**src/rtl/aes_job_arbiter.sv**
```systemverilog
// Round-robin arbiter that shares one AES core among NUM_REQ job sources.
// Optional watchdog in BUSY is enabled by defining AES_ARB_TIMEOUT_EN.
module aes_job_arbiter #(
    parameter int unsigned NUM_REQ        = 4,
    parameter int unsigned TIMEOUT_CYCLES = 127
) (
    input  logic                       clk,
    input  logic                       reset_n,
    input  logic [NUM_REQ-1:0]         req,
    input  logic [2*NUM_REQ-1:0]       req_mode,
    input  logic [NUM_REQ-1:0]         req_enc_dec,
    output logic [NUM_REQ-1:0]         req_ack,
    output logic                       core_start,
    output logic [1:0]                 core_mode,
    output logic                       core_enc_dec,
    output logic [3:0]                 core_round_amount,
    input  logic                       core_done,
    output logic                       core_reset,
    output logic                       busy,
    output logic                       rsp_valid,
    output logic [$clog2(NUM_REQ)-1:0] rsp_id,
    output logic                       rsp_err
);

    localparam int unsigned ID_W = $clog2(NUM_REQ);

    if (NUM_REQ < 2 || NUM_REQ > 8 || TIMEOUT_CYCLES < 1 || TIMEOUT_CYCLES > 65535) begin : g_param_check
        $error("aes_job_arbiter: parameter out of range");
    end

    typedef enum logic [1:0] {IDLE, ISSUE, BUSY, RESP} state_t;

    state_t          state;
    logic [ID_W-1:0] rr_ptr;
    logic [ID_W-1:0] cur_id;

`ifdef AES_ARB_TIMEOUT_EN
    localparam int unsigned CNT_W = ($clog2(TIMEOUT_CYCLES + 1) < 8) ? 8 : $clog2(TIMEOUT_CYCLES + 1);
    logic [CNT_W-1:0] wd_cnt;
    logic             timed_out;
`endif

    logic [1:0]      mode_arr [NUM_REQ];
    logic            pick_found;
    logic [ID_W-1:0] pick_id;
    logic [ID_W-1:0] scan_id;
    logic [1:0]      pick_mode;

    for (genvar g = 0; g < NUM_REQ; g++) begin : g_mode
        assign mode_arr[g] = req_mode[2*g+1:2*g];
    end

    function automatic logic [3:0] rounds_for(input logic [1:0] m);
        case (m)
            2'b00:   rounds_for = 4'hA;
            2'b01:   rounds_for = 4'hC;
            2'b10:   rounds_for = 4'hE;
            default: rounds_for = 4'h0;
        endcase
    endfunction

    // First requester at or after rr_ptr, wrapping around.
    always_comb begin
        pick_found = 1'b0;
        pick_id    = '0;
        scan_id    = '0;
        for (int unsigned i = 0; i < NUM_REQ; i++) begin
            scan_id = ID_W'((32'(rr_ptr) + i) % NUM_REQ);
            if (!pick_found && req[scan_id]) begin
                pick_found = 1'b1;
                pick_id    = scan_id;
            end
        end
        pick_mode = mode_arr[pick_id];
    end

    always_ff @(posedge clk or negedge reset_n) begin
        if (!reset_n) begin
            state             <= IDLE;
            rr_ptr            <= '0;
            cur_id            <= '0;
            req_ack           <= '0;
            core_start        <= 1'b0;
            core_mode         <= 2'b00;
            core_enc_dec      <= 1'b0;
            core_round_amount <= 4'h0;
            core_reset        <= 1'b0;
            busy              <= 1'b0;
            rsp_valid         <= 1'b0;
            rsp_id            <= '0;
            rsp_err           <= 1'b0;
`ifdef AES_ARB_TIMEOUT_EN
            wd_cnt            <= '0;
            timed_out         <= 1'b0;
`endif
        end else begin
            req_ack    <= '0;
            core_start <= 1'b0;
            core_reset <= 1'b0;
            rsp_valid  <= 1'b0;
            rsp_err    <= 1'b0;
            case (state)
                IDLE: begin
                    if (pick_found) begin
                        cur_id            <= pick_id;
                        req_ack           <= NUM_REQ'(1) << pick_id;
                        core_mode         <= pick_mode;
                        core_enc_dec      <= req_enc_dec[pick_id];
                        core_round_amount <= rounds_for(pick_mode);
                        busy              <= 1'b1;
                        // Illegal key size never reaches the core.
                        if (pick_mode == 2'b11) begin
                            state     <= RESP;
                            rsp_valid <= 1'b1;
                            rsp_err   <= 1'b1;
                            rsp_id    <= pick_id;
                        end else begin
                            state <= ISSUE;
                        end
                    end
                end
                ISSUE: begin
                    core_start <= 1'b1;
                    state      <= BUSY;
`ifdef AES_ARB_TIMEOUT_EN
                    wd_cnt     <= '0;
                    timed_out  <= 1'b0;
`endif
                end
                BUSY: begin
`ifdef AES_ARB_TIMEOUT_EN
                    if (timed_out) begin
                        state     <= RESP;
                        rsp_valid <= 1'b1;
                        rsp_err   <= 1'b1;
                        rsp_id    <= cur_id;
                        timed_out <= 1'b0;
                    end else if (core_done) begin
                        state     <= RESP;
                        rsp_valid <= 1'b1;
                        rsp_id    <= cur_id;
                    end else if (wd_cnt == CNT_W'(TIMEOUT_CYCLES - 1)) begin
                        core_reset <= 1'b1;
                        timed_out  <= 1'b1;
                    end else begin
                        wd_cnt <= wd_cnt + CNT_W'(1);
                    end
`else
                    if (core_done) begin
                        state     <= RESP;
                        rsp_valid <= 1'b1;
                        rsp_id    <= cur_id;
                    end
`endif
                end
                RESP: begin
                    rr_ptr <= (cur_id == ID_W'(NUM_REQ - 1)) ? '0 : ID_W'(cur_id + 1'b1);
                    busy   <= 1'b0;
                    state  <= IDLE;
                end
                default: state <= IDLE;
            endcase
        end
    end

endmodule
```
**config.mk**
```make
export PLATFORM = ihp-sg13g2
export DESIGN_NAME = aes_job_arbiter
export DESIGN_NICKNAME = d
export VERILOG_FILES = /design/src/rtl/aes_job_arbiter.sv
export SDC_FILE = /design/constraint.sdc
export NUM_CORES = 1
export LEC_CHECK = 0
export BUFFER_PORTS_ARGS = -buffer_cell sg13g2_buf_2
export CAP_MARGIN = 20
export CORE_UTILIZATION = 52
export CTS_BUF_LIST = sg13g2_buf_16
export CTS_CLUSTER_DIAMETER = 100
export DETAILED_ROUTE_END_ITERATION = 8
export GPL_ROUTABILITY_DRIVEN = 0
export GPL_TIMING_DRIVEN = 1
export PLACE_DENSITY = 0.91
export SLEW_MARGIN = 25
export SYNTH_ARGS = -nofsm -noshare
export SYNTH_HDL_FRONTEND = slang
export SYNTH_SLANG_ARGS = --single-unit
```
**constraint.sdc**
```tcl
create_clock -name clk -period 1.61 [get_ports clk]
set_input_delay 0.161 -clock clk [delete_from_list [all_inputs] [get_ports clk]]
set_output_delay 0.161 -clock clk [all_outputs]
set_load 0.005 [all_outputs]
```
Word-level counts from Yosys, hierarchy flattened --
Cells that the tools add are included.
Storage, ports and cells: register bits 23, input port bits 19, output and inout port bits 18
Operators by class: $add $sub $neg 4, magnitude comparators 6, equal/unequal tests 10, shifts and indexed selects 1, muxes and demuxes 41, bitwise operators 1, reduce and logical (&&, ||, !) cells 14
Operators by type and width (count):
- two-way mux 2 bit | 13
- < comparator 2 x 3 -> 1 bit, second input constant | 5
- two-way mux 1 bit | 15
- one-hot mux 4 bit (3 select lines) | 1
- binary-select mux 1 bit (select 2 bit) | 5
- == test 2 bit, second input constant | 5
- two-way mux 4 bit | 2
- one-hot mux 2 bit (4 select lines) | 1
- != test 2 bit, second input constant | 3
- AND reduction 2 bit | 3
- adder 2 x 1 -> 2 bit, second input constant | 2
- adder 2 bit, second input constant | 2
- binary-select mux 2 bit (select 2 bit) | 1
- == test 2 x 1 -> 1 bit, second input constant | 2
- zero test 2 bit | 2
- one-hot mux 1 bit (2 select lines) | 2
- one-hot mux 2 bit (2 select lines) | 1
- AND reduction 4 bit | 1
- nonzero test 2 bit | 2
- left shift 1 x 2 -> 4 bit, first input constant | 1
- greater-or-equal comparator 3 bit, second input constant | 1
- logical AND 1 bit | 3
- zero test 1 bit | 3
- NOT 2 -> 3 bit | 1

Longest topological paths before layout --
Gate-level depths: netlist of run 1.
depth in word-level cells 20, mapped depth 7

Worst setup path after synthesis of run 1 --
OpenSTA, ideal clock, no wires.
kind input-to-reg, start point input port req[1], end point register core_round_amount[2], setup time 0.128 ns, arrival time 1.042 ns, data required time 1.482 ns, path slack 0.440 ns, stages on the path 7, path buffers 1, path through nor2b_2 > a21oi_1 > a221oi_1 > buf_8 > mux4_1 > xnor2_1 > o21ai_1
On the way: word-level cells in the longest chain between the ends 18, elaborated cells between the ends (all ways) 31, those cells by class 2 x eq/ne; 20 x mux; 1 x bitwise; 8 x reduce/logical
Ends and longest elaborated chain:
- start, declared | line 9 | input logic [NUM_REQ-1:0] req,
- binary-select mux 1 bit (select 2 bit) | line 69 | if (!pick_found && req[scan_id]) begin
- two-way mux 1 bit (implied by the code) | line 69
- two-way mux 1 bit | line 69
- zero test 1 bit | line 69
- logical AND 1 bit | line 69
- two-way mux 1 bit | line 69
- zero test 1 bit | line 69
- logical AND 1 bit | line 69
- two-way mux 1 bit | line 69
- zero test 1 bit | line 69
- logical AND 1 bit | line 69
- two-way mux 2 bit | line 69
- NOT 2 -> 3 bit (implied by the code) | line 74 | pick_mode = mode_arr[pick_id];
- binary-select mux 2 bit (select 2 bit) | line 74
- two-way mux 2 bit (implied by the code) (2 in a row) | line 74
- == test 2 bit (tied with other cells) | line 54 | case (m)
- one-hot mux 4 bit (3 select lines) | line 54
- end signal, assigned | line 109 | core_round_amount <= rounds_for(pick_mode);
- end, declared | line 16 | output logic [3:0] core_round_amount,
Parallel ways exist; a longest one is shown, timed or not. The select of a mux whose other input is x is not followed. A chain may end at the register's enable or synchronous reset.

Worst setup path in the final report of run 1 --
start point register rr_ptr[0], end point register rsp_valid
On the way: word-level cells in the longest chain between the ends 20, elaborated cells between the ends (all ways) 33, those cells by class 3 x add/sub; 1 x eq/ne; 22 x mux; 1 x bitwise; 6 x reduce/logical
Ends and longest elaborated chain:
- start, declared | line 34 | logic [ID_W-1:0] rr_ptr;
- start signal, assigned | line 157 | rr_ptr <= (cur_id == ID_W'(NUM_REQ - 1)) ? '0 : ID_W'(cur_id + 1'b1);
- parallel branches: the longest is 18 deep, another holds adder 2 x 1 -> 2 bit
- two-way mux 1 bit * | line 104 | if (pick_found) begin
- one-hot mux 1 bit (2 select lines) * | line 102 | case (state)
- end signal, assigned | line 89 | rsp_valid <= 1'b0;
- end signal, assigned | line 100 | rsp_valid <= 1'b0;
- end signal, assigned | line 114 | rsp_valid <= 1'b1;
- end, declared | line 20 | output logic rsp_valid,
Every way passes the cells marked *. The select of a mux whose other input is x is not followed.

==> results of run 1 <==
## layout by cell type, fill, tap and decap left out, types with 2 or more instances in the layout
master           netlist  layout
sg13g2_buf_2           1      34
sg13g2_dfrbpq_1       22      22
sg13g2_inv_1          15      17
sg13g2_nand2_1        10      10
sg13g2_o21ai_1         9       9
sg13g2_nor2_1          8       8
sg13g2_buf_1           4       7
sg13g2_nor2b_1         5       5
sg13g2_a21oi_1         5       5
sg13g2_mux4_1          5       5
sg13g2_buf_16          0       5
sg13g2_mux2_1          4       4
sg13g2_a221oi_1        3       3
sg13g2_nand2b_1        2       2
sg13g2_nor3_1          2       2
sg13g2_a21o_1          2       2
sg13g2_and2_1          2       2
sg13g2_nand3b_1        2       2
sg13g2_nand4_1         2       2
sg13g2_tielo           1       2
## synth_stat cells (2+ instances only)
cell	count	share of area, %
sg13g2_mux2_1	4	3.5
sg13g2_dfrbpq_1	22	52
sg13g2_mux4_1	5	9.2
sg13g2_a21oi_1	5	2.2
sg13g2_a221oi_1	3	2.1
sg13g2_nand4_1	2	1.1
sg13g2_nor3_1	2	0.88
sg13g2_nand3b_1	2	1.2
sg13g2_inv_1	15	4.0
sg13g2_nand2b_1	2	0.88
sg13g2_nor2_1	8	2.8
sg13g2_and2_1	2	0.88
sg13g2_buf_1	4	1.4
sg13g2_nand2_1	10	3.5
sg13g2_nor2b_1	5	2.2
sg13g2_o21ai_1	9	4.0
sg13g2_a21o_1	2	1.2
## final cells by class
type,count,area (µm²)
Fill cell,176,1170
Sequential cell,22,1080
Multi-Input combinational cell,69,833
Timing Repair Buffer,41,359
Clock buffer,5,227
Inverter,15,81.6
Tie cell,2,14.5
Clock inverter,2,10.9
## worst max path at each step
stage / to / depth (start not counted) / start
floorplan: core_round_amount[2]$_DFFE_PN0P_ / 7 / req[1]
global placement: core_round_amount[2]$_DFFE_PN0P_ / 8 / req[1]
detailed placement: rsp_valid$_DFF_PN0_ / 8 / req[1]
CTS: rsp_valid$_DFF_PN0_ / 7 / rr_ptr[0]$_DFFE_PN0P_
global route: rsp_id[0]$_DFFE_PN0P_ / 7 / rr_ptr[0]$_DFFE_PN0P_
finish: rsp_valid$_DFF_PN0_ / 7 / rr_ptr[0]$_DFFE_PN0P_
## per-stage QoR
stage	area (µm²)	setup slack [ns]	cells	hold WS, ns	utilization, %
2_1_floorplan	2070	0.440	114	0.258	-
3_3_place_gp	2370	0.196	149	0.275	62.7
3_5_place_dp	2370	0.160	149	0.277	62.7
4_1_cts	2600	0.184	156	0.263	69.0
5_1_grt	2600	0.0728	156	0.276	69.0
6_report	2600	0.160	156	0.268	69.0
## power groups by stage
stage,Combinational [mW],Sequential [mW],Clock (mW)
after floorplan,0.512,1.14,0
after global placement,0.698,1.16,0
after detailed placement,0.723,1.17,0
after CTS,0.731,1.16,0.628
after global routing,0.803,1.18,0.646
final,0.731,1.16,0.620
## layer usage
metal	up-vias	routed length, µm	GRT usage (%)
Metal1	486	-	-
Metal2	433	2400	19.1
Metal3	22	1610	8.67
Metal4	0	159	0.210
Metal5	-	0	0
## kinds of logic (layout without fill, tap and decap cells)
| kind of cell | count (synthesis) | in the layout | synth area share, % |
|---|---|---|---|
| multiplexers | 9 | 9 | 12.8 |
| XOR/XNOR | 2 | 2 | 1.41 |
| AO/OA/AOI/OAI | 20 | 20 | 10.0 |
| flip-flops | 22 | 22 | 52.3 |
| buffers and inverters | 21 | 63 | 6.95 |
| AND/OR/NAND/NOR | 38 | 38 | 16.2 |
| other | 1 | 2 | 0.352 |
## sequential cells by signal, summed over array words and instances (netlist names)
| signal | flops |
|---|---|
| busy | 1 |
| rsp_valid | 1 |
| cur_id | 2 |
| core_enc_dec | 1 |
| rsp_id | 2 |
| core_round_amount | 3 |
| core_mode | 2 |
| state | 2 |
| rsp_err | 1 |
| rr_ptr | 2 |
| req_ack | 4 |
| core_start | 1 |
==> results_dict.tcl, run 1 <==
set metrics [dict create \
    clockBufferDepth 2 \
    share_of_synthesized_area_occupied_by_flip_flops_and_latches_pct 52.3 \
    cp_cell_sequence "nor2b_1 > o21ai_1 > nor2b_1 > buf_1 > mux4_1 > o21ai_1 > and2_1" \
    globalRoute.totalOverflow 0 \
    critical_register_to_register_path_endpoint "rsp_valid$_DFF_PN0_" \
    drv_slew 0 \
    fp.dieArea_um2 9600 \
    max_slew_headroom_pct 86.6 \
    setup_viol 0 \
    critical-path-max-stage-delay_ns 0.27 \
    grt_first_pass_wirelength_mm 6.49 \
    critical_path_peak_fanout 8 \
    clock_latency_ns 0.13 \
    mappedNetlistArea_um2 2060 \
    core_um2 3770 \
    clockRootBuffer "sg13g2_buf_16" \
    ir_drop_mv 6.86 \
    remaining_drc_errors 0 \
    tns_ns 0 \
    antennaDiodeCount 0 \
    cts_tree "done" \
    cell_class_contributing_the_biggest_share_of_worst_path_delay "simple AND/OR/NAND/NOR gates" \
    antenna_found_initial 0 \
    synthesis.instances 113 \
    ctsHtreeMaxLevel 2 \
    grt_max_degree 9 \
    clock_input_transition_at_the_sequential_cells_of_the_worst_setup_and_hold_paths_ns 0.02 \
    pre_repair_dr_iteration_count 4 \
    wl_per_cell_um 26.7 \
    final_net_count 175 \
    post-route-period-util_pct 90.1 \
    taps 0 \
    post-cts-setup-buffer-count 0 \
    setup.worst_path.start_class "flop" \
    ratio_of_cells_with_drive_above_1_in_the_final_layout_pct 26.3 \
    p_int_mw 1.89 \
    pwr-share-clk_pct 24.7 \
    reg2regPathDepth 7 \
    postSynthAreaPerCell_um2 18.2 \
    rows 16 \
    postRouteWirelength_mm 4.17 \
    worst_slew_pin_slew_ns 0.336 \
    seq_power_share_pct 46.2 \
    reg2reg_from "rr_ptr[0]$_DFFE_PN0P_" \
    part_of_the_total_power_dissipated_in_combinational_logic_pct 29.1 \
    ys_seq_elements 22 \
    post_cts_hold_buffer_count 0 \
    maxClockFrequency_mhz 690 \
    timing.final.hold_violations 0 \
    cp-end-kind "flop" \
    fanout_violations 0 \
    rsz_0062_raised_after_global_routing "false" \
    initialDrtViolationCount 66 \
    slowest_stage_cell_cp "sg13g2_buf_1" \
    regToRegSetupSlack_ns 0.16 \
    top_level_i_o_count 37 \
    die_w_um 98.0 \
    syn2layout_area_growth_pct 26.3 \
    gr-usage-all-layers_pct 6.62 \
    drt-vias-per-instance 6.03 \
    io_buffers 34 \
    via_count 941 \
    crit_required_ns 1.63 \
    power.net_switching_uw 622 \
    leakage_nw 93.5 \
    critPathArrivalTime_ns 1.47 \
    run_status "complete, no violations" \
    cts.repair.resized 0 \
    yosys_warnings 1 \
    post_drt_antenna_nets 0 \
    postSynth.topFlopCell "sg13g2_dfrbpq_1" \
    switching_share_pct 24.7 \
    power_density_nw_per_um2 966 \
    cts_inserted_buffers 5 \
    synth.lib_cells_used.distinct 28 \
    first_global_vias 961 \
    total_power_mw 2.51 \
    start_util_pct 54.6 \
    dieHeight_um 98.0 \
    cp_num_buf_inv 1 \
    hold_path_class "in -> async" \
    dp_hpwl_mm 3.22 \
    post-route-min-period_ns 1.45 \
    skew_ns 0.000973 \
    maxCapViolations 0 \
    worst-setup-path-type "reg -> reg" \
    clkSinkCount 22 \
]
No activity file was read; power rests on OpenSTA's default activity.
==> run 2: changes to the inputs <==
- ABC_AREA: unset -> 1
- CORE_UTILIZATION: 52 -> 53
==> run 2 against run 1 <==
Against the previous run: non-clock buffer count rose by 16; count of clock-buffer cells in the layout did not move; global-route usage fell by 0.33 points; maximum frequency fell by 8.9%; wire length rose by 16%; sequential cell count did not move; critical endpoint is now rsp_id[0]$_DFFE_PN0P_.
==> results_dict.tcl, run 2 <==
set metrics [dict create \
    run_status "complete, no violations" \
    ys_seq_elements 22 \
    post-route-min-period_ns 1.59 \
    start_util_pct 55.2 \
    regToRegSetupSlack_ns 0.02 \
    cts_tree "done" \
    yosys.cell_count.top_type "sg13g2_nand2_1" \
    reg2reg_from "rr_ptr[0]$_DFFE_PN0P_" \
    final_net_count 249 \
    crit_required_ns 1.62 \
    post_drt_antenna_nets 0 \
    antenna_found_initial 0 \
    globalRoute.totalOverflow 0 \
    dieHeight_um 101 \
    top_level_i_o_count 37 \
    rsz_0062_raised_after_global_routing "true" \
    ctsHtreeMaxLevel 2 \
    core_um2 4230 \
    clock_latency_ns 0.13 \
    mappedNetlistArea_um2 2330 \
    worst_slew_pin_slew_ns 0.260 \
    hold_path_depth 3 \
    io_buffers 34 \
    postSynthAreaPerCell_um2 13.9 \
    remaining_drc_errors 0 \
    clockBufferDepth 2 \
    timing.final.hold_violations 0 \
    postSynth.topFlopCell "sg13g2_dfrbpq_1" \
    grt_max_degree 9 \
    maxCapViolations 0 \
    grt_first_pass_wirelength_mm 7.14 \
    syn2layout_area_growth_pct 33.7 \
    clkSinkCount 22 \
    clockRootBuffer "sg13g2_buf_16" \
    fp.dieArea_um2 10300 \
    cp-end-kind "flop" \
    pre_repair_dr_iteration_count 4 \
    dp_hpwl_mm 3.27 \
    setup.worst_path.start_class "flop" \
    route.layer.metal2.wl_mm 2.78 \
    max_slew_headroom_pct 89.6 \
    synthTopCellsByArea "sg13g2_dfrbpq_1 (46%), sg13g2_nand2_1 (9.0%), sg13g2_nor2_1 (7.5%)" \
    hold_path_end "state[1]$_DFFE_PN0P_" \
    first_global_vias 1185 \
    fanout_violations 0 \
    critPathArrivalTime_ns 1.61 \
    largest_reg_flops 4 \
    critical-path-max-stage-delay_ns 0.19 \
    mostFrequentLayoutCells "sg13g2_buf_2 (35), sg13g2_inv_1 (26), sg13g2_nand2_2 (25), sg13g2_dfrbpq_1 (21), sg13g2_buf_1 (20)" \
    via_count 1249 \
    antennaDiodeCount 0 \
    critical_path_peak_fanout 4 \
    mostFrequentLayoutCell "sg13g2_buf_2" \
    synthDominantCellAreaShare_pct 46.2 \
    synthDominantAreaCellType "sg13g2_dfrbpq_1" \
    post-route-period-util_pct 98.9 \
    post_cts_hold_buffer_count 0 \
    dp_cells 207 \
    synthesis.instances 168 \
    initialDrtViolationCount 90 \
    drt-vias-per-instance 5.43 \
    share_of_synthesized_area_occupied_by_flip_flops_and_latches_pct 46.2 \
    nFillCells 203 \
    maxClockFrequency_mhz 628 \
    clock_input_transition_at_the_sequential_cells_of_the_worst_setup_and_hold_paths_ns 0.02 \
    metal3RoutedLength_mm 1.91 \
    wl_per_cell_um 21.0 \
    synth_commonest_cells "sg13g2_nand2_1 (29), sg13g2_inv_1 (25), sg13g2_nor2_1 (24)" \
    gr-usage-all-layers_pct 6.29 \
    rows 17 \
    slowest_stage_cell_cp "sg13g2_dfrbpq_2" \
    critical-path-top-cell-by-count "sg13g2_nand2_2" \
    yosys_warnings 1 \
    wl_metal4_um 148 \
    die_w_um 101 \
    ratio_of_cells_with_drive_above_1_in_the_final_layout_pct 39.1 \
    setup_viol 0 \
    biggestRegsByFlops "req_ack: 4 flops, core_round_amount: 3 flops" \
    synth.lib_cells_used.distinct 22 \
    finalNonFillerCells 230 \
    reg2regPathDepth 14 \
    hold_path_class "in -> reg" \
    drv_slew 0 \
    worst-setup-path-type "reg -> reg" \
    skew_ns 0.000511 \
    tns_ns 0 \
    worstSetupStartpoint "rr_ptr[0]$_DFFE_PN0P_" \
    final.hold.worst_slack_ns 0.250 \
    cts_inserted_buffers 5 \
    cp_cell_sequence "buf_1 > xnor2_1 > buf_1 > nand4_1 > nand3_1 > buf_4 > nand2_2 > nor2b_2 > nor2_2 > nand2_2 > nand2_2 > nand2_2 > nand3_1 > nand2_2" \
    largest_register "req_ack" \
    postRouteWirelength_mm 4.84 \
    taps 0 \
    holdCritStartpoint "core_done" \
    critical_register_to_register_path_endpoint "rsp_id[0]$_DFFE_PN0P_" \
]
run 2: layer usage:
layer / vias up / GRT usage, % / part of all wire, %
Metal3: 24 / 9.29 / 40
Metal1: 656 / - / -
Metal4: 0 / 0 / 3.1
Metal2: 569 / 17.0 / 57
Metal5: - / 0 / 0
run 2: cells by family after synthesis:
kind of cell | after synthesis | synth area share (%)
AO/OA/AOI/OAI | 18 | 7.31
XOR/XNOR | 3 | 1.87
buffers and inverters | 29 | 9.18
flip-flops | 22 | 46.2
other | 1 | 0.311
AND/OR/NAND/NOR | 95 | 35.1
run 2: per-stage QoR:
stage / instance area (µm²) / utilization, % / setup WS (ns)
finish: 3120 / 73.8 / 0.0181
floorplan: 2340 / - / 0.229
detailed placement: 2660 / 62.9 / 0.0550
global route: 3120 / 73.8 / -0.146
global placement: 2660 / 62.9 / 0.116
CTS: 2890 / 68.5 / 0.0239
run 2: how the worst max path moves through the flow:
stage | endpoint | slack, ns | cells past startpoint
6_report | rsp_id[0]$_DFFE_PN0P_ | 0.02 | 14
5_1_grt | rsp_id[1]$_DFFE_PN0P_ | -0.15 | 15
4_1_cts | rsp_id[0]$_DFFE_PN0P_ | 0.02 | 15
3_5_place_dp | rsp_id[1]$_DFFE_PN0P_ | 0.05 | 14
3_3_place_gp | rsp_id[0]$_DFFE_PN0P_ | 0.12 | 16
2_1_floorplan | rsp_id[0]$_DFFE_PN0P_ | 0.23 | 16
run 2: cell type report:
| cell class | count | area [µm²] | share of cell area, % |
|---|---|---|---|
| timing repair buffer | 57 | 501 | 16.1 |
| clock buffer | 5 | 227 | 7.27 |
| clock inverter | 2 | 10.9 | 0.349 |
| inverter | 26 | 156 | 5.00 |
| tie | 2 | 14.5 | 0.465 |
| multi-input combinational | 116 | 1130 | 36.2 |
| sequential | 22 | 1080 | 34.6 |
run 2: repair_timing:
item | CTS | global route
setup endpoints to repair | 0 | 11
endpoints found under the hold margin | 0 | 0
setup buffers | 0 | 16
resized for setup | 0 | 25
run 2: critical path, delay by kind of cell, from the launching register on:
family	cells	cell delay [ns]
simple gates	10	0.80
xor+xnor	1	0.16
flops	1	0.19
buf+inv	3	0.33
Power of run 2 is left out: the tool's default activity adds up to more than one toggle a clock period on the data nets, which glitch-free logic cannot reach.
==> run 3: changes to the inputs <==
- CORE_UTILIZATION: 53 -> 50
- PLACE_DENSITY: 0.91 -> 0.87
==> run 3 against run 2 <==
Against the previous run: the run now ends with setup timing unresolved; clock skew grew 0.0014 ns; sequential cell count did not move; die area grew 3.9%; sequential share of layout area fell by 0.73 points; critical path depth grew 2; first-iteration DRC count is 50% higher; via count up 0.16%; final area grew 2.3%; maximum frequency is 1.6% lower.
==> results_dict.tcl, run 3 (synthesis gave the netlist of run 2 again) <==
set metrics [dict create \
    pre_repair_dr_iteration_count 4 \
    max_slew_headroom_pct 89.9 \
    mostFrequentLayoutCell "sg13g2_buf_2" \
    core_um2 4350 \
    mostFrequentLayoutCells "sg13g2_buf_2 (35), sg13g2_inv_1 (26), sg13g2_nand2_2 (26), sg13g2_buf_1 (25), sg13g2_dfrbpq_1 (20)" \
    reg2reg_from "rr_ptr[0]$_DFFE_PN0P_" \
    maxCapViolations 0 \
    utilization_pct 73.4 \
    syn2layout_area_growth_pct 36.8 \
    antenna_found_initial 0 \
    post-route-period-util_pct 100 \
    grt_max_degree 9 \
    setup_viol 2 \
    final_design_area_no_fill_um2 3190 \
    dieHeight_um 103 \
    largest_reg_flops 4 \
    critPathArrivalTime_ns 1.63 \
    rows 17 \
    critical_path_peak_fanout 8 \
    worst_slew_pin_slew_ns 0.254 \
    dp_hpwl_mm 3.33 \
    skew_ns 0.00195 \
    clock_latency_ns 0.13 \
    run_status "finished with violations" \
    cell_class_contributing_the_biggest_share_of_worst_path_delay "simple AND/OR/NAND/NOR gates" \
    worstSetupStartpoint "rr_ptr[0]$_DFFE_PN0P_" \
    hold_path_depth 3 \
    final_net_count 255 \
    post-route-min-period_ns 1.62 \
    remaining_drc_errors 0 \
    placed_cell_area_um2 2660 \
    cts_tree "done" \
    clockBufferDepth 2 \
    post_cts_hold_buffer_count 0 \
    via_count 1251 \
    cts_inserted_buffers 5 \
    cp_cell_sequence "buf_8 > buf_8 > xor2_1 > nand2_2 > nand2_2 > o21ai_1 > nand2_2 > nand2_2 > nor2b_2 > nor2_2 > nand2_2 > nand2_2 > nand2_2 > buf_1 > nand3_1 > nand2_1" \
    clock_input_transition_at_the_sequential_cells_of_the_worst_setup_and_hold_paths_ns 0.02 \
    top_level_i_o_count 37 \
    cp_num_buf_inv 3 \
    critical-path-max-stage-delay_ns 0.20 \
    regToRegSetupSlack_ns -0.008 \
    setup.worst_path.start_class "flop" \
    grt_first_pass_wirelength_mm 7.82 \
    reg2regPathDepth 16 \
    slowest_stage_cell_cp "sg13g2_dfrbpq_2" \
    biggestRegsByFlops "req_ack: 4 flops, core_round_amount: 3 flops" \
    ctsHtreeMaxLevel 2 \
    crit_required_ns 1.62 \
    drt-vias-per-instance 5.30 \
    hold_path_end "state[1]$_DFFE_PN0P_" \
    rsz_0062_raised_after_global_routing "true" \
    postRouteWirelength_mm 5.12 \
    gr-usage-all-layers_pct 6.71 \
    clkSinkCount 22 \
    failing_checks "setup timing" \
    wl_per_cell_um 21.7 \
    critical-path-top-cell-by-count "sg13g2_nand2_2" \
    critical_register_to_register_path_endpoint "state[1]$_DFFE_PN0P_" \
    taps 0 \
    first_global_vias 1208 \
    hold_path_class "in -> reg" \
    die_w_um 103 \
    holdCritStartpoint "core_done" \
    largest_register "req_ack" \
    post_drt_antenna_nets 0 \
    ratio_of_cells_with_drive_above_1_in_the_final_layout_pct 40.3 \
    clockRootBuffer "sg13g2_buf_16" \
    worst-setup-path-type "reg -> reg" \
    finalWorstSetupSlack_ns -0.00773 \
    globalRoute.totalOverflow 0 \
    drv_slew 0 \
    start_util_pct 53.7 \
    antennaDiodeCount 0 \
    fanout_violations 0 \
    initialDrtViolationCount 135 \
    io_buffers 34 \
    timing.final.hold_violations 0 \
    fp.dieArea_um2 10700 \
    maxClockFrequency_mhz 618 \
    cp-end-kind "flop" \
]
==> run 3: cell types whose count changed in the layout (fill, tap and decap cells not counted), moves of 2 or more <==
cell	delta
sg13g2_nor3_2	+2
sg13g2_nor2_1	-2
sg13g2_nor2_2	+2
sg13g2_nor3_1	-2
sg13g2_buf_1	+5
==> run 3: through the flow <==
stage / TNS (ns) / setup WS, ns / cells / hold WS (ns)
floorplan: 0 / 0.229 / 169 / 0.258
global placement: 0 / 0.113 / 208 / 0.275
detailed placement: 0 / 0.0538 / 208 / 0.279
CTS: 0 / 0.0283 / 218 / 0.258
global route: -0.496 / -0.0976 / 236 / 0.272
finish: -0.00934 / -0.00773 / 236 / 0.258
==> run 3: what timing repair did <==
action                     CTS  global route
pin swaps                    3            14
gates resized for setup      1            29
setup buffers                3            18
hold endpoints to repair     0             0
setup endpoints to repair    1             9
==> run 3: how the worst max path moves through the flow <==
stage	to	cells past startpoint	slack, ns
after global routing	state[1]$_DFFE_PN0P_	16	-0.1
final	state[1]$_DFFE_PN0P_	16	-0.008
after CTS	rsp_id[0]$_DFFE_PN0P_	19	0.03
after global placement	rsp_id[1]$_DFFE_PN0P_	16	0.11
after floorplan	rsp_id[0]$_DFFE_PN0P_	16	0.23
after detailed placement	rsp_id[0]$_DFFE_PN0P_	14	0.05
==> run 3: final cells by class <==
| type | count | area, µm² |
|---|---|---|
| Fill cell | 202 | 1160 |
| Multi-Input combinational cell | 116 | 1140 |
| Sequential cell | 22 | 1080 |
| Timing Repair Buffer | 63 | 561 |
| Clock buffer | 5 | 227 |
| Inverter | 26 | 156 |
| Tie cell | 2 | 14.5 |
| Clock inverter | 2 | 10.9 |
==> run 3: per-layer routing <==
layer,GRT usage (%),vias to the layer above,wire length (µm)
Metal5,0,-,0
Metal4,0.412,0,207
Metal3,9.03,42,1910
Metal2,18.8,537,3000
Metal1,-,672,-
==> run 3: worst reg2reg max path, stage delays in order (launching register included) <==
cell             delay [ns]
sg13g2_dfrbpq_2        0.20
sg13g2_buf_8           0.10
sg13g2_buf_8           0.07
sg13g2_xor2_1          0.11
sg13g2_nand2_2         0.06
sg13g2_nand2_2         0.07
sg13g2_o21ai_1         0.14
sg13g2_nand2_2         0.18
sg13g2_nand2_2         0.09
sg13g2_nor2b_2         0.04
sg13g2_nor2_2          0.05
sg13g2_nand2_2         0.08
sg13g2_nand2_2         0.05
sg13g2_nand2_2         0.08
sg13g2_buf_1           0.09
sg13g2_nand3_1         0.04
sg13g2_nand2_1         0.05
Power of run 3 is left out for the same reason.
